--- src/rtl/video_pattern_gen.sv ---
// ---------------------------------------------------------------------------
// video_pattern_gen
//
// Video test-pattern source with a ready/valid 24-bit pixel stream. It emits
// a WIDTH x HEIGHT raster, row-major, and repeats it forever. The pattern mode
// and the solid colour are latched at frame boundaries. A change on those
// inputs therefore takes effect at the next pixel (0,0).
//
// Parameters:
//   WIDTH       active pixels per line (>= 8)
//   HEIGHT      active lines per frame (>= 2)
//   CHECK_LOG2  checkerboard cell edge = 2**CHECK_LOG2 pixels
//               (must index inside both the x and y counters)
//   GRAD_SHIFT  gradient level = x_eff >> GRAD_SHIFT, truncated to 8 bits
//
// Ports:
//   clock        pixel clock
//   reset        asynchronous, active-high reset
//   mode         0 solid, 1 colour bars, 2 checkerboard, 3 grey gradient
//   solid_color  {R,G,B} used in mode 0
//   video        registered pixel {R[23:16],G[15:8],B[7:0]}
//   video_valid  pixel on video is valid (stays high after the first cycle)
//   video_ready  consumer accepts the pixel this cycle
//   frame_done   one-cycle pulse after the last pixel of a frame transfers
//
// Optional feature (macro PATTERN_GEN_SCROLL_EN):
//   A per-frame horizontal offset makes modes 1-3 scroll left by one pixel
//   per frame. When the macro is not defined, x_eff = x.
// ---------------------------------------------------------------------------
module video_pattern_gen #(
   parameter int WIDTH      = 800,
   parameter int HEIGHT     = 600,
   parameter int CHECK_LOG2 = 5,
   parameter int GRAD_SHIFT = 2
) (
   input  logic        clock,
   input  logic        reset,
   input  logic [1:0]  mode,
   input  logic [23:0] solid_color,
   output logic [23:0] video,
   output logic        video_valid,
   input  logic        video_ready,
   output logic        frame_done
);

   localparam int XW = $clog2(WIDTH);
   localparam int YW = $clog2(HEIGHT);
   localparam int BW = WIDTH / 8;
   localparam logic [XW-1:0] X_LAST  = XW'(WIDTH - 1);
   localparam logic [YW-1:0] Y_LAST  = YW'(HEIGHT - 1);
   localparam logic [XW-1:0] BW_LAST = XW'(BW - 1);

   // Effective x position, with the colour-bar index and the position inside
   // the bar tracked incrementally so that no divider is needed.
   typedef struct packed {
      logic [XW-1:0] xe;
      logic [2:0]    idx;
      logic [XW-1:0] pos;
   } bar_t;

   // Advances x_eff by one and wraps WIDTH-1 -> 0. Bar 7 absorbs the
   // remainder pixels, so its position counter keeps running past BW-1.
   function automatic bar_t bar_step(input bar_t b);
      bar_t n;
      n = b;
      if (b.xe == X_LAST) begin
         n = '0;
      end else begin
         n.xe = b.xe + XW'(1);
         if (b.pos == BW_LAST && b.idx != 3'd7) begin
            n.idx = b.idx + 3'd1;
            n.pos = '0;
         end else begin
            n.pos = b.pos + XW'(1);
         end
      end
      return n;
   endfunction

   function automatic logic [23:0] pixel(input logic [1:0]    md,
                                         input logic [23:0]   col,
                                         input bar_t          b,
                                         input logic [YW-1:0] yy);
      logic [XW-1:0] sh;
      logic [7:0]    g;
      logic [23:0]   p;
      sh = b.xe >> GRAD_SHIFT;
      g  = 8'(sh);
      case (md)
         2'd0: p = col;
         2'd1: begin
            case (b.idx)
               3'd0:    p = 24'hFFFFFF;
               3'd1:    p = 24'hFFFF00;
               3'd2:    p = 24'h00FFFF;
               3'd3:    p = 24'h00FF00;
               3'd4:    p = 24'hFF00FF;
               3'd5:    p = 24'hFF0000;
               3'd6:    p = 24'h0000FF;
               default: p = 24'h000000;
            endcase
         end
         2'd2:    p = (b.xe[CHECK_LOG2] ^ yy[CHECK_LOG2]) ? 24'h000000 : 24'hFFFFFF;
         default: p = {g, g, g};
      endcase
      return p;
   endfunction

   logic [XW-1:0] x, x_n;
   logic [YW-1:0] y, y_n;
   bar_t          cur, b_n, off_n;
   logic [1:0]    mode_q, md_n;
   logic [23:0]   color_q, col_n, pix_n;
   logic          xfer, eol, eof, adv;

`ifdef PATTERN_GEN_SCROLL_EN
   // The scroll offset is held as a bar_t so that each line starts with the
   // correct bar index and bar position already known.
   bar_t off;

   always_comb begin
      off_n = off;
      if (xfer && eof) off_n = bar_step(off);
   end

   always_ff @(posedge clock or posedge reset) begin
      if (reset) off <= '0;
      else       off <= off_n;
   end
`else
   assign off_n = '0;
`endif

   always_comb begin
      xfer  = video_valid & video_ready;
      eol   = (x == X_LAST);
      eof   = eol && (y == Y_LAST);
      adv   = !video_valid || xfer;
      x_n   = x;
      y_n   = y;
      b_n   = cur;
      md_n  = mode_q;
      col_n = color_q;
      if (!video_valid) begin
         // First cycle out of reset: start a frame using the live inputs.
         x_n   = '0;
         y_n   = '0;
         b_n   = off_n;
         md_n  = mode;
         col_n = solid_color;
      end else if (xfer) begin
         if (eol) begin
            x_n = '0;
            b_n = off_n;
            if (eof) begin
               y_n   = '0;
               md_n  = mode;
               col_n = solid_color;
            end else begin
               y_n = y + YW'(1);
            end
         end else begin
            x_n = x + XW'(1);
            b_n = bar_step(cur);
         end
      end
      pix_n = pixel(md_n, col_n, b_n, y_n);
   end

   // The next pixel is registered on the same edge that accepts the current
   // pixel, so the stream has no bubbles.
   always_ff @(posedge clock or posedge reset) begin
      if (reset) begin
         x           <= '0;
         y           <= '0;
         cur         <= '0;
         mode_q      <= '0;
         color_q     <= '0;
         video       <= '0;
         video_valid <= 1'b0;
         frame_done  <= 1'b0;
      end else begin
         video_valid <= 1'b1;
         frame_done  <= xfer & eof;
         mode_q      <= md_n;
         color_q     <= col_n;
         if (adv) begin
            x     <= x_n;
            y     <= y_n;
            cur   <= b_n;
            video <= pix_n;
         end
      end
   end

endmodule

--- config.mk ---
export PLATFORM = asap7
export DESIGN_NAME = video_pattern_gen
export DESIGN_NICKNAME = d
export VERILOG_FILES = /design/src/rtl/video_pattern_gen.sv
export SDC_FILE = /design/constraint.sdc
export NUM_CORES = 1
export LEC_CHECK = 0
export BUFFER_PORTS_ARGS = -buffer_cell BUFx2_ASAP7_75t_R
export CAP_MARGIN = 20
export CORE_ASPECT_RATIO = 0.75
export CORE_MARGIN = 1
export CORE_UTILIZATION = 60
export CORNER = BC
export DETAILED_ROUTE_END_ITERATION = 12
export GPL_TIMING_DRIVEN = 1
export HOLD_SLACK_MARGIN = 6.0
export PLACE_DENSITY = 0.82
export SLEW_MARGIN = 20
export SYNTH_ARGS = -nofsm -noshare
export SYNTH_HDL_FRONTEND = slang
export SYNTH_SLANG_ARGS = --single-unit
--- constraint.sdc ---
# times in ps, capacitances in fF
create_clock -name clock -period 310 [get_ports clock]
set_input_delay 15.5 -clock clock [delete_from_list [all_inputs] [get_ports clock]]
set_output_delay 15.5 -clock clock [all_outputs]
set_load 1 [all_outputs]
# == Yosys cells after proc, flatten, opt, wreduce, memory -nomap -nowiden ==
# Index checks and enable logic that the tools add are counted.
# word_totals
ff_bits,95
in_bits,29
output_inout_bits,26
wordCells,67
# op_classes
addsub,5
eq_ne,15
mux,24
n_bitwise,3
n_reduce_logical,8
# op_table
op,n
$pmux W24 S7,1
$mux W24,5
$mux W23,4
$mux W10,8
$pmux W24 S3,1
$add A10 B1 Y10 const B,4
$eq A10 B10 Y1 const B,3
$eq A10 B7 Y1 const B,1
$eq A3 B3 Y1 const B,3
$mux W2,4
$eq A3 B2 Y1 const B,2
$ne A2 B1 Y1 const B,2
$add A3 B1 Y3 const B,1
$eq A3 B1 Y1 const B,1
$logic_not A3 Y1,1
$mux W3,1
$ne A3 B3 Y1 const B,1
$reduce_and A3 Y1,1
$and A1 B1 Y1,2
$eq A2 B1 Y1 const B,1
$eq A2 B2 Y1 const B,1
$logic_and A1 B1 Y1,2
$logic_not A2 Y1,1
$reduce_and A2 Y1,1
3 further kinds,3

# == Longest topological paths before layout ==
# Gate-level depths: netlist of run 1.
# depth
ltp_word,10
ltp_mapped,12
mapped_depth_nobuf,9

# == Worst setup path before layout of run 1 ==
# No wires, ideal clock.
# synth_timing
path_type,register -> register
start,reg cur[14] (netlist name)
end,reg video[0]
setup_ps,14.7
arrival_time_ps,278.3
t_required_ps,295.3
setup_slack_ps,17.0
path_stages_with_launch,10
n_path_buf,1
period_less_slack_ps,293.0
path_cell_list,DFFASRHQNx1 -> OR5x1 -> OR5x1 -> AND3x1 -> BUFx4f -> AO21x2 -> XOR2x2 -> OR3x2 -> OAI21x1 -> OA33x2
# synth_via
elab_chain_cells,8
elab_cells_between_ends,17
cone_classes,add/sub: 1; eq/ne: 7; mux: 7; bitwise: 1; reduce/logical: 1
# synth_lines
element,line_no,rtl
from (decl),111,"bar_t cur, b_n, off_n;"
from (signal assigned),190,cur <= b_n;
$add A10 B1 Y10 / $eq A10 B10 Y1 (equally long branches),"69, 66",
$mux W23 *,66,if (b.xe == X_LAST) begin
$mux W23 *,152,if (eol) begin
$mux W23 *,151,end else if (xfer) begin
$mux W23 *,144,if (!video_valid) begin
"$xor A1 B1 Y1, or another cell as far along",103,2'd2: p = (b.xe[CHECK_LOG2] ^ yy[CHECK_LOG2]) ? 24'h000000 : 24'hFFFFFF;
$mux W24 / $pmux W24 S7 (equally long branches),"103, 92",
$pmux W24 S3 *,89,case (md)
to (signal assigned),191,video <= pix_n;
to (decl),40,"output logic [23:0] video,"
# Mark *: on every way between the ends. The rest lies on a longest branch, timed or not. The select of a mux whose other input is x is not followed.
# A chain may end at the register's enable or synchronous reset.

# == Final worst setup path of run 1 ==
# layout_timing
start,reg x[3]
end,reg video[9]
# layout_via
elab_cells_between_ends,31
cone_classes,eq/ne: 9; mux: 18; bitwise: 1; reduce/logical: 3
# layout_rtl
element,line_no,rtl
from (decl),109,"logic [XW-1:0] x, x_n;"
from (signal assigned),188,x <= x_n;
$eq A10 B10 Y1 *,136,eol = (x == X_LAST);
$logic_and A1 B1 Y1,137,eof = eol && (y == Y_LAST);
$mux W24,155,if (eof) begin
$mux W24 *,152,
$mux W24 *,151,
$mux W24 *,144,
via col_n[9],113,"logic [23:0] color_q, col_n, pix_n;"
$pmux W24 S3 *,89,
# Mark *: on every way through the listed nets, which the timed path passes. The rest lies on a longest branch. The select of a mux whose other input is x is not followed.

==> out/qor.json, run 1 <==
{
  "run_status": {"value": "finished clean"},
  "final_slew_viol_count": {"value": 0},
  "power_per_cell_area": {"value": 10460, "unit": "nW/um^2"},
  "via_count": {"value": 5308},
  "coreArea": {"value": 115.5, "unit": "sq um"},
  "worst_pin_slew": {"value": 138.3, "unit": "ps"},
  "overflow": {"value": 0},
  "skew": {"value": 4.367, "unit": "ps"},
  "area.growth.synth_to_final": {"value": 23.57, "unit": "%"},
  "ys_types": {"value": 35},
  "combinational_family_with_the_most_area_after_synthesis": {"value": "compound AO/OA/AOI/OAI gates"},
  "mean_syn_cell_area": {"value": 0.1521, "unit": "sq um"},
  "numPortBuffers": {"value": 54},
  "post_synth_inst_count": {"value": 471},
  "timing.critical_path.from_type": {"value": "register"},
  "wl_per_cell": {"value": 1.805, "unit": "um"},
  "leakagePower": {"value": 0.04044, "unit": "uW"},
  "yosys.area_share.xor_xnor": {"value": 2.463, "unit": "%"},
  "seq_area_frac_synth": {"value": 50.29, "unit": "%"},
  "top_level_ports": {"value": 55},
  "routed_wirelength": {"value": 1386, "unit": "um"},
  "n_antenna_cell": {"value": 0},
  "drtAntennaViolNets": {"value": 0},
  "drv.max_cap_violation_count": {"value": 0},
  "setup_slack": {"value": 0.4625, "unit": "ps"},
  "setup_total_negative_slack": {"value": 0, "unit": "ps"},
  "synth_area": {"value": 71.62, "unit": "sq um"},
  "pre_cts_slack": {"value": 12.61, "unit": "ps"},
  "die_y": {"value": 11.46, "unit": "um"},
  "ir_worst_vdd": {"value": 3.360, "unit": "mV"},
  "period_minus_slack": {"value": 309.5, "unit": "ps"},
  "die_extent_in_x": {"value": 14.62, "unit": "um"},
  "timing.critical_path.required": {"value": 346, "unit": "ps"},
  "cts_made_buffers": {"value": 9},
  "drive_above_1_share": {"value": 35.86, "unit": "%"},
  "die_area": {"value": 167.5, "unit": "sq um"},
  "clock_sink_count": {"value": 95},
  "grt_setup_unrepaired": {"value": "false"},
  "hold_path_class": {"value": "input port to asynchronous set/reset pin"},
  "post_dr_vias_cell": {"value": 6.911},
  "multiInputGateArea": {"value": 31.41, "unit": "sq um"},
  "insertion_delay": {"value": 50, "unit": "ps"},
  "grt.total_usage": {"value": 10.32, "unit": "%"},
  "ys_ff_latch": {"value": 95},
  "cts_tree": {"value": "done"},
  "first_iter_violations": {"value": 166},
  "layout.area.seq": {"value": 36.01, "unit": "sq um"},
  "resized_gates_after_cts": {"value": 0},
  "cp.arrival": {"value": 346, "unit": "ps"},
  "root_buffer": {"value": "BUFx4"},
  "timing.final.hold_violations": {"value": 0},
  "yosys_warnings": {"value": 1},
  "arithmetic_cell_share_of_the_synthesized_area_counting_full_adders_half_adders_and_majority_gates": {"value": 0, "unit": "%"},
  "ctsLongestPathBuffers": {"value": 2},
  "fmax": {"value": 3231, "unit": "MHz"},
  "final_common_cell": {"value": "BUFx2"},
  "timing.final.crit_share": {"value": 99.85, "unit": "%"},
  "timing.slew.headroom": {"value": 56.78, "unit": "%"},
  "synth_compound_area_share": {"value": 22.60, "unit": "%"},
  "crit_path_category": {"value": "register to register"},
  "number_of_remaining_drc_errors": {"value": 0},
  "first_pass_grt_wire_length": {"value": 2286, "unit": "um"},
  "initial_core_util": {"value": 62.00, "unit": "%"},
  "first_global_vias": {"value": 4817},
  "cts_htree_levels": {"value": 3},
  "basic_gate_share_of_the_synthesized_area_counting_and_or_nand_and_nor_cells": {"value": 18.77, "unit": "%"},
  "fill_cells": {"value": 540},
  "critical_path.endpoint_type": {"value": "register"},
  "final_nets": {"value": 724},
  "finalWeightedCongestion": {"value": 0.5811},
  "grt_start_max_net_pins": {"value": 62},
  "clk_pin_slew": {"value": 20, "unit": "ps"},
  "core.rowCount": {"value": 34},
  "dp_hpwl": {"value": 948.3, "unit": "um"},
  "finalSetupViolations": {"value": 0},
  "mostFrequentLayoutCells": {"value": "BUFx2 (135), TIEHIx1 (96), DFFASRHQNx1 (95), OAI21x1 (51), INVx1 (46)"},
  "crit_fanout": {"value": 48},
  "firstDrtPassIters": {"value": 4}
}
sequential cells by signal, indices dropped and copies added, names as in the netlist:
register / flops
color_q: 24
video: 24
cur: 23
x: 10
y: 10
mode_q: 2
frame_done: 1
video_valid: 1
per-layer routing:
layer,vias up,wire (um),GRT usage (%)
M1,1976,-,-
M3,408,681,20.11
M4,55,183,2.765
M7,-,0,0
M6,0,3,0
M5,3,45,2.842
M2,2866,471,25.18
cell type report:
type | count | area share (%)
clock buffers | 15 | 2.125
clock inverters | 1 | 0.09885
inverters | 47 | 2.339
multi-input cells | 301 | 35.49
flip-flops and latches | 95 | 40.69
well taps | 68 | 2.241
tie cells | 96 | 4.745
repair buffers | 145 | 12.27
final timing paths:
path / start / to / slack [ps] / cells after the start
min in group clock: solid_color[10] / color_q[10]$_DFF_PP0_ / 13 / 6
worst min register to register: color_q[3]$_DFF_PP0_ / color_q[3]$_DFF_PP0_ / 37 / 1
max in group asynchronous: reset / cur[4]$_DFFE_PP0P_ / 212 / 5
worst max register to register: x[3]$_DFFE_PP0P_ / video[9]$_DFFE_PP0P_ / 0.5 / 10
worst min-delay path: reset / y[6]$_DFFE_PP0P_ / 12 / 4
worst max-delay path: x[3]$_DFFE_PP0P_ / video[9]$_DFFE_PP0P_ / 0.5 / 10
cell usage after synthesis:
| cell | number | share of area, % |
|---|---|---|
| AND2x2 | 23 | 2.8 |
| AND2x4 | 1 | 0.20 |
| AND3x1 | 16 | 2.0 |
| AND4x1 | 2 | 0.29 |
| AND5x1 | 2 | 0.33 |
| AO21x1 | 38 | 4.6 |
| AO21x2 | 1 | 0.14 |
| AO221x1 | 1 | 0.20 |
| AO32x1 | 4 | 0.65 |
| AOI21x1 | 4 | 0.65 |
| AOI22x1 | 1 | 0.20 |
| BUFx2 | 23 | 2.3 |
| BUFx3 | 2 | 0.24 |
| BUFx4f | 1 | 0.16 |
| BUFx6f | 1 | 0.20 |
| DFFASRHQNx1 | 95 | 50 |
| INVx1 | 47 | 2.9 |
| NAND2x1 | 41 | 5.0 |
| NOR2x1 | 17 | 2.1 |
| NOR2x2 | 1 | 0.20 |
| NOR3x1 | 1 | 0.22 |
| OA211x2 | 4 | 0.65 |
| OA21x2 | 13 | 1.9 |
| OA22x2 | 15 | 3.1 |
| OA33x2 | 9 | 1.8 |
| OAI21x1 | 51 | 8.3 |
| OAI22x1 | 2 | 0.41 |
| OR2x2 | 9 | 1.1 |
| OR3x1 | 19 | 2.3 |
| OR3x2 | 1 | 0.14 |
| OR4x1 | 8 | 1.1 |
| OR5x1 | 6 | 0.98 |
| TIEHIx1 | 1 | 0.061 |
| XNOR2x2 | 4 | 0.90 |
| XOR2x2 | 7 | 1.6 |
per-stage QoR:
step | hold slack [ps] | instance area, sq um | cells | power [uW] | util, %
finish | 12.42 | 88.50 | 768 | 925.8 | 76.62
global route | 12.13 | 88.50 | 768 | 952.2 | 76.62
CTS | 12.07 | 88.50 | 768 | 927.3 | 76.62
detailed placement | 32.49 | 80.77 | 673 | 613.2 | 69.93
global placement | 32.33 | 80.77 | 673 | 610.3 | 69.93
floorplan | 18.74 | 75.77 | 566 | 565.7 | -
repair_timing:
action	4_1_cts	5_1_grt
hold buffers	79	0
endpoints found under the hold margin	61	0
setup buffers	0	0
critical path, cell delays in order (launching register included):
cell         delay [ps]
DFFASRHQNx1          51
OR5x1                44
NOR2x1               22
AND2x2               22
AO21x2               21
BUFx6f               25
NAND2x1              11
BUFx2                19
OAI21x1               7
AO21x1               18
OA22x2               16
cells by family (layout without fill, tap and decap cells):
group	Yosys count	count (layout)
AOI/OAI and AO/OA	143	143
other	1	96
and+or+nand+nor	147	147
buffers and inverters	74	208
DFF	95	95
xor gates and xnor gates	11	11
power by group:
| group | leakage [uW] | total (uW) | internal [uW] | switching [uW] |
|---|---|---|---|---|
| Sequential | 0.0105 | 404 | 379 | 25.3 |
| Combinational | 0.0283 | 223 | 107 | 116 |
| Clock | 0.00160 | 299 | 152 | 147 |
| Total | 0.0404 | 926 | 637 | 288 |
Note: power is estimated with default switching activity, not from simulation.
==> inputs of run 2 (changes only) <==
--- a/config.mk
+++ b/config.mk
@@ -5,6 +5,7 @@
 export SDC_FILE = /design/constraint.sdc
 export NUM_CORES = 1
 export LEC_CHECK = 0
+export ABC_AREA = 1
 export BUFFER_PORTS_ARGS = -buffer_cell BUFx2_ASAP7_75t_R
 export CAP_MARGIN = 20
 export CORE_ASPECT_RATIO = 0.75
==> out/qor.json, run 2 <==
{
  "run_status": {"value": "finished clean"},
  "largest_registers": {"value": "color_q: 24 flops, video: 24 flops, cur: 23 flops"},
  "layout.cells.non_filler": {"value": 900},
  "hold_path_end": {"value": "color_q[5]$_DFF_PP0_"},
  "ir_worst_vdd": {"value": 3.423, "unit": "mV"},
  "cts_htree_levels": {"value": 3},
  "overflow": {"value": 0},
  "comb_power_share": {"value": 25.4, "unit": "%"},
  "routed_wirelength": {"value": 1525, "unit": "um"},
  "period_minus_slack": {"value": 291.8, "unit": "ps"},
  "seq_area_frac_synth": {"value": 43.77, "unit": "%"},
  "first_pass_grt_wire_length": {"value": 2568, "unit": "um"},
  "timing.rr.end": {"value": "video[15]$_DFFE_PP0P_"},
  "ys_types": {"value": 35},
  "pre_cts_slack": {"value": 25.23, "unit": "ps"},
  "die_area": {"value": 188.4, "unit": "sq um"},
  "clk_pin_slew": {"value": 22, "unit": "ps"},
  "core.rowCount": {"value": 37},
  "wl_m4": {"value": 166, "unit": "um"},
  "top_level_ports": {"value": 55},
  "final_slew_viol_count": {"value": 0},
  "ys_ff_latch": {"value": 95},
  "synth_top_cell_by_area": {"value": "DFFASRHQNx1"},
  "mean_syn_cell_area": {"value": 0.1369, "unit": "sq um"},
  "post-place-cells": {"value": 820},
  "numPortBuffers": {"value": 54},
  "drive_above_1_share": {"value": 28.57, "unit": "%"},
  "reg2regPathDepth": {"value": 11},
  "dp_hpwl": {"value": 1110, "unit": "um"},
  "grt_setup_unrepaired": {"value": "false"},
  "placed_instance_area": {"value": 91.97, "unit": "sq um"},
  "fmax": {"value": 3427, "unit": "MHz"},
  "n_antenna_cell": {"value": 0},
  "power.internal": {"value": 606.8, "unit": "uW"},
  "insertion_delay": {"value": 50, "unit": "ps"},
  "setup_slack": {"value": 18.16, "unit": "ps"},
  "power_per_cell_area": {"value": 9479, "unit": "nW/um^2"},
  "mostFrequentLayoutCells": {"value": "BUFx2 (118), INVx1 (96), TIEHIx1 (96), DFFASRHQNx1 (95), NAND2x1 (83)"},
  "asyncSetResetFlopFracSynth": {"value": 100.0, "unit": "%"},
  "holdWs": {"value": 7.156, "unit": "ps"},
  "drv.max_cap_violation_count": {"value": 0},
  "first_global_vias": {"value": 5496},
  "worst_hold_path.num_cells": {"value": 5},
  "cts_tree": {"value": "done"},
  "m3WireLength": {"value": 764, "unit": "um"},
  "final_nets": {"value": 850},
  "p_clk_share": {"value": 33.3, "unit": "%"},
  "clock_sink_count": {"value": 95},
  "postSynth.topFlopCell": {"value": "DFFASRHQNx1"},
  "timing.critical_path.required": {"value": 346, "unit": "ps"},
  "final_common_cell": {"value": "BUFx2"},
  "first_iter_violations": {"value": 165},
  "cp.arrival": {"value": 328, "unit": "ps"},
  "die_y": {"value": 12.14, "unit": "um"},
  "crit_path_category": {"value": "register to register"},
  "area.growth.synth_to_final": {"value": 19.88, "unit": "%"},
  "netSwitchingFraction": {"value": 35.09, "unit": "%"},
  "initial_core_util": {"value": 61.25, "unit": "%"},
  "timing.final.crit_share": {"value": 94.14, "unit": "%"},
  "via_count": {"value": 5773},
  "leakagePower": {"value": 0.04719, "unit": "uW"},
  "timing.critical_path.from_type": {"value": "register"},
  "root_buffer": {"value": "BUFx4"},
  "grt.total_usage": {"value": 10.25, "unit": "%"},
  "ctsLongestPathBuffers": {"value": 2},
  "synth_area": {"value": 82.28, "unit": "sq um"},
  "number_of_remaining_drc_errors": {"value": 0},
  "reg2reg_slack": {"value": 18, "unit": "ps"},
  "timing.final.hold_violations": {"value": 0},
  "post_dr_vias_cell": {"value": 6.414},
  "setup_total_negative_slack": {"value": 0, "unit": "ps"},
  "worstReg2RegStart": {"value": "x[1]$_DFFE_PP0P_"},
  "yosysTopAreaCellShare": {"value": 43.77, "unit": "%"},
  "post_synth_inst_count": {"value": 601},
  "worst_pin_slew": {"value": 105.1, "unit": "ps"},
  "firstDrtPassIters": {"value": 4},
  "grt_start_max_net_pins": {"value": 83},
  "netSwitchingPower": {"value": 328.1, "unit": "uW"},
  "sequential_power_share": {"value": 41.3, "unit": "%"},
  "finalWeightedCongestion": {"value": 0.5967},
  "skew": {"value": 3.955, "unit": "ps"},
  "final_cell_area": {"value": 98.63, "unit": "sq um"},
  "hp-start": {"value": "solid_color[5]"},
  "cts_made_buffers": {"value": 9},
  "postCtsSetupBuffers": {"value": 0},
  "wl_per_cell": {"value": 1.694, "unit": "um"},
  "drtAntennaViolNets": {"value": 0},
  "yosys_warnings": {"value": 1},
  "timing.slew.headroom": {"value": 67.15, "unit": "%"},
  "critical_path.endpoint_type": {"value": "register"},
  "finalSetupViolations": {"value": 0},
  "routed_m2_length": {"value": 553, "unit": "um"},
  "die_extent_in_x": {"value": 15.52, "unit": "um"},
  "synth.cells.most_frequent": {"value": "INVx1 (97), DFFASRHQNx1 (95), NAND2x1 (83), NOR2x1 (69), AND2x2 (41)"},
  "coreArea": {"value": 134.3, "unit": "sq um"},
  "resized_gates_after_cts": {"value": 0},
  "crit_fanout": {"value": 11},
  "hold_path_class": {"value": "input port to register"},
  "synthMostInstantiatedCell": {"value": "INVx1"},
  "synthTopCellsByArea": {"value": "DFFASRHQNx1 (44%), NAND2x1 (8.8%), NOR2x1 (7.3%)"}
}
run 2: worst max path at each step:
stage	startpoint	to	slack [ps]	cells after the start
5_1_grt	x[1]$_DFFE_PP0P_	video[15]$_DFFE_PP0P_	9	11
4_1_cts	x[1]$_DFFE_PP0P_	video[2]$_DFFE_PP0P_	22	12
3_5_place_dp	x[1]$_DFFE_PP0P_	video[18]$_DFFE_PP0P_	25	11
2_1_floorplan	x[1]$_DFFE_PP0P_	video[22]$_DFFE_PP0P_	47	11
6_report	x[1]$_DFFE_PP0P_	video[15]$_DFFE_PP0P_	18	11
3_3_place_gp	x[1]$_DFFE_PP0P_	video[2]$_DFFE_PP0P_	30	12
run 2: area by class of cell:
| class | instances | area, sq um |
|---|---|---|
| clock buffer | 12 | 1.618 |
| clock inverter | 4 | 0.3791 |
| fill | 623 | 35.69 |
| inverter | 104 | 4.768 |
| multi-input combinational | 383 | 39.61 |
| sequential | 95 | 36.01 |
| tap | 74 | 2.158 |
| tie | 96 | 4.199 |
| timing repair buffer | 132 | 9.885 |
run 2: timing repair:
action,CTS,global route
hold endpoints to repair,43,0
hold buffers,64,0
setup endpoints to repair,0,0
run 2: layer usage:
metal  global-route usage [%]  up-vias  share of wire, %
M6                          0        0                 0
M2                      24.03     3128                36
M1                          -     2214                 -
M7                          0        -                 0
M3                      20.96      388                50
M5                      2.650        0               2.6
M4                      2.628       43                11
run 2: through the flow:
| step | util [%] | power, uW |
|---|---|---|
| final | 73.43 | 934.9 |
| after global routing | 73.43 | 962.1 |
| after CTS | 73.43 | 936.5 |
| after detailed placement | 68.47 | 613.0 |
| after global placement | 68.47 | 610.1 |
| after floorplan | - | 567.1 |
run 2: logic make-up (layout without fill, tap and decap cells):
logic type      after synthesis  count (layout)  synth area share (%)
compound gates              122             122                 16.29
xor+xnor                      5               5                0.9924
buf+inv                     122             252                 8.028
flops                        95              95                 43.77
other cells                   1              96               0.05316
simple gates                256             256                 30.87
run 2: power by group through the flow:
| stage | Sequential (uW) | Clock [uW] | Combinational [uW] |
|---|---|---|---|
| after floorplan | 394 | 0 | 173 |
| after global placement | 396 | 0 | 214 |
| after detailed placement | 396 | 0 | 217 |
| after CTS | 386 | 313 | 237 |
| after global routing | 388 | 325 | 249 |
| final | 386 | 311 | 238 |
run 2: critical path: stages, from the launching register on:
cell         delay (ps)
DFFASRHQNx1          54
NOR2x1               25
NAND3x2              21
NOR3x1               19
AOI21x1              27
BUFx3                23
NAND2x1               8
NAND2x1              15
NAND2x1              35
OAI21x1              19
NOR2x1               13
AOI21x1              10
==> inputs of run 3 (changes only) <==
--- a/config.mk
+++ b/config.mk
@@ -10,12 +10,12 @@
 export CAP_MARGIN = 20
 export CORE_ASPECT_RATIO = 0.75
 export CORE_MARGIN = 1
-export CORE_UTILIZATION = 60
+export CORE_UTILIZATION = 55
 export CORNER = BC
 export DETAILED_ROUTE_END_ITERATION = 12
 export GPL_TIMING_DRIVEN = 1
 export HOLD_SLACK_MARGIN = 6.0
-export PLACE_DENSITY = 0.82
+export PLACE_DENSITY = 0.79
 export SLEW_MARGIN = 20
 export SYNTH_ARGS = -nofsm -noshare
 export SYNTH_HDL_FRONTEND = slang
==> constraint.sdc (replaced) <==
# times in ps, capacitances in fF
create_clock -name clock -period 249 [get_ports clock]
set_input_delay 12.45 -clock clock [delete_from_list [all_inputs] [get_ports clock]]
set_output_delay 12.45 -clock clock [all_outputs]
set_load 1 [all_outputs]
==> out/qor.json, run 3 (synthesized netlist as in run 2, its figures left out) <==
{
  "crit_fanout": {"value": 7},
  "cp.arrival": {"value": 291, "unit": "ps"},
  "grt.total_usage": {"value": 9.997, "unit": "%"},
  "timing.slew.headroom": {"value": 59.35, "unit": "%"},
  "failed_checks": {"value": "negative setup slack"},
  "placed_instance_area": {"value": 96.18, "unit": "sq um"},
  "initial_core_util": {"value": 56.90, "unit": "%"},
  "insertion_delay": {"value": 50, "unit": "ps"},
  "cts_tree": {"value": "done"},
  "run_status": {"value": "finished, violations left"},
  "post_dr_vias_cell": {"value": 6.298},
  "grt_start_max_net_pins": {"value": 51},
  "firstDrtPassIters": {"value": 3},
  "final_common_cell": {"value": "BUFx2"},
  "cells_along_the_critical_path": {"value": "INVx1 > NAND2x1 > INVx1 > NAND2x1 > NOR3x1 > AOI21x1 > NAND2x1 > NAND2x2 > BUFx6f > NAND3x2 > NAND2x2 > INVx4 > AOI21x1"},
  "finalSetupViolations": {"value": 24},
  "setup_total_negative_slack": {"value": -91.97, "unit": "ps"},
  "die_area": {"value": 203.0, "unit": "sq um"},
  "drive_above_1_share": {"value": 33.94, "unit": "%"},
  "critical-path-slowest-cell": {"value": "DFFASRHQNx1"},
  "drv.max_cap_violation_count": {"value": 0},
  "via_count": {"value": 6027},
  "first_pass_grt_wire_length": {"value": 2698, "unit": "um"},
  "n_antenna_cell": {"value": 0},
  "root_buffer": {"value": "BUFx4"},
  "ctsLongestPathBuffers": {"value": 2},
  "first_iter_violations": {"value": 135},
  "ir_worst_vdd": {"value": 3.878, "unit": "mV"},
  "layout.area.seq": {"value": 36.01, "unit": "sq um"},
  "finalWeightedCongestion": {"value": 0.5718},
  "final_slew_viol_count": {"value": 0},
  "numPortBuffers": {"value": 54},
  "largest_registers": {"value": "color_q: 24 flops, video: 24 flops, cur: 23 flops"},
  "top_level_ports": {"value": 55},
  "clk_pin_slew": {"value": 22, "unit": "ps"},
  "drtAntennaViolNets": {"value": 0},
  "first_global_vias": {"value": 5630},
  "crit_path_category": {"value": "register to register"},
  "timing.critical_path.from_type": {"value": "register"},
  "area.growth.synth_to_final": {"value": 26.99, "unit": "%"},
  "fmax": {"value": 3915, "unit": "MHz"},
  "worst_pin_slew": {"value": 130.1, "unit": "ps"},
  "period_minus_slack": {"value": 255.4, "unit": "ps"},
  "worstPathBufferInverterCount": {"value": 4},
  "die_y": {"value": 12.59, "unit": "um"},
  "skew": {"value": 3.762, "unit": "ps"},
  "clock_sink_count": {"value": 95},
  "grt_setup_unrepaired": {"value": "true"},
  "timing.final.hold_violations": {"value": 0},
  "coreArea": {"value": 144.6, "unit": "sq um"},
  "dp_hpwl": {"value": 1152, "unit": "um"},
  "die_extent_in_x": {"value": 16.12, "unit": "um"},
  "fill_cells": {"value": 699},
  "critical_path.endpoint_type": {"value": "register"},
  "power_per_cell_area": {"value": 10850, "unit": "nW/um^2"},
  "hold_path_class": {"value": "input port to register"},
  "leakagePower": {"value": 0.05393, "unit": "uW"},
  "cts_made_buffers": {"value": 9},
  "routed_wirelength": {"value": 1577, "unit": "um"},
  "wl_per_cell": {"value": 1.648, "unit": "um"},
  "final_cell_area": {"value": 104.5, "unit": "sq um"},
  "number_of_remaining_drc_errors": {"value": 0},
  "mostFrequentLayoutCells": {"value": "BUFx2 (122), TIEHIx1 (96), DFFASRHQNx1 (95), INVx1 (94), NAND2x1 (83)"},
  "multiInputGateArea": {"value": 40.33, "unit": "sq um"},
  "critical_path.top_delay_family": {"value": "simple AND/OR/NAND/NOR gates"},
  "timing.final.crit_share": {"value": 102.6, "unit": "%"},
  "critical_path.most_common_cell": {"value": "NAND2x1"},
  "timing.critical_path.required": {"value": 284, "unit": "ps"},
  "core.rowCount": {"value": 38},
  "setup_slack": {"value": -6.398, "unit": "ps"},
  "cpPeakStageDelay": {"value": 45, "unit": "ps"},
  "cts_htree_levels": {"value": 3},
  "final_nets": {"value": 905},
  "overflow": {"value": 0}
}
run 3: changes by cell type in the layout (fill, tap and decap cells not counted), sizes merged:
cell  change
INV       +1
BUF      +54
run 3: cell type report:
class	count	share of cell area (%)
clock inverters	5	0.3628
clock buffers	11	1.214
flip-flops and latches	95	34.47
repair buffers	187	14.62
well taps	76	2.121
multi-input cells	383	38.60
inverters	104	4.591
tie cells	96	4.019
run 3: worst paths after layout:
kind	from	endpoint	slack (ps)	depth (start not counted)
max in group asynchronous	reset	mode_q[1]$_DFF_PP0_	184	6
min	solid_color[14]	color_q[14]$_DFF_PP0_	11	6
min reg2reg	cur[15]$_DFFE_PP0P_	cur[15]$_DFFE_PP0P_	45	1
max	x[9]$_DFFE_PP0P_	video[4]$_DFFE_PP0P_	-6	13
max reg2reg	x[9]$_DFFE_PP0P_	video[4]$_DFFE_PP0P_	-6	13
min in group asynchronous	reset	video_valid$_DFF_PP0_	11	6
run 3: timing repair:
action | in CTS | in global routing
setup buffers | 7 | 4
endpoints found under the setup margin | 24 | 32
pin swaps | 8 | 4
hold buffers | 67 | 1
hold endpoints to repair | 139 | 7
resized for setup | 6 | 2
run 3: layer usage:
| layer | GRT usage, % | vias up | wire length (um) |
|---|---|---|---|
| M1 | - | 2321 | - |
| M2 | 24.67 | 3292 | 617 |
| M3 | 19.43 | 370 | 762 |
| M4 | 2.592 | 44 | 158 |
| M5 | 2.455 | 0 | 39 |
| M6 | 0 | 0 | 0 |
| M7 | 0 | - | 0 |
run 3: worst min-delay path, cell delays in order:
cell and delay [ps]:
BUFx2 10, BUFx2 12, BUFx2 12, NAND2x1 8, OA21x2 14, INVx1 5
run 3: metrics by stage:
step	power [uW]	hold WS, ps	setup WS [ps]	utilization (%)	std cells
2_1_floorplan	707.9	18.17	-6.496	-	696
3_3_place_gp	773.8	31.55	-3.781	66.52	862
3_5_place_dp	777.4	31.29	-6.341	66.52	862
4_1_cts	1134	6.736	-3.848	71.94	952
5_1_grt	1170	8.998	-16.34	72.25	957
6_report	1134	10.55	-6.398	72.25	957
run 3: where the power goes:
group	leakage, uW	switching [uW]	internal, uW	total, uW
registers	0.0105	25.1	456	481
logic	0.0422	182	138	320
clock network	0.00125	199	134	333
total	0.0539	407	727	1130
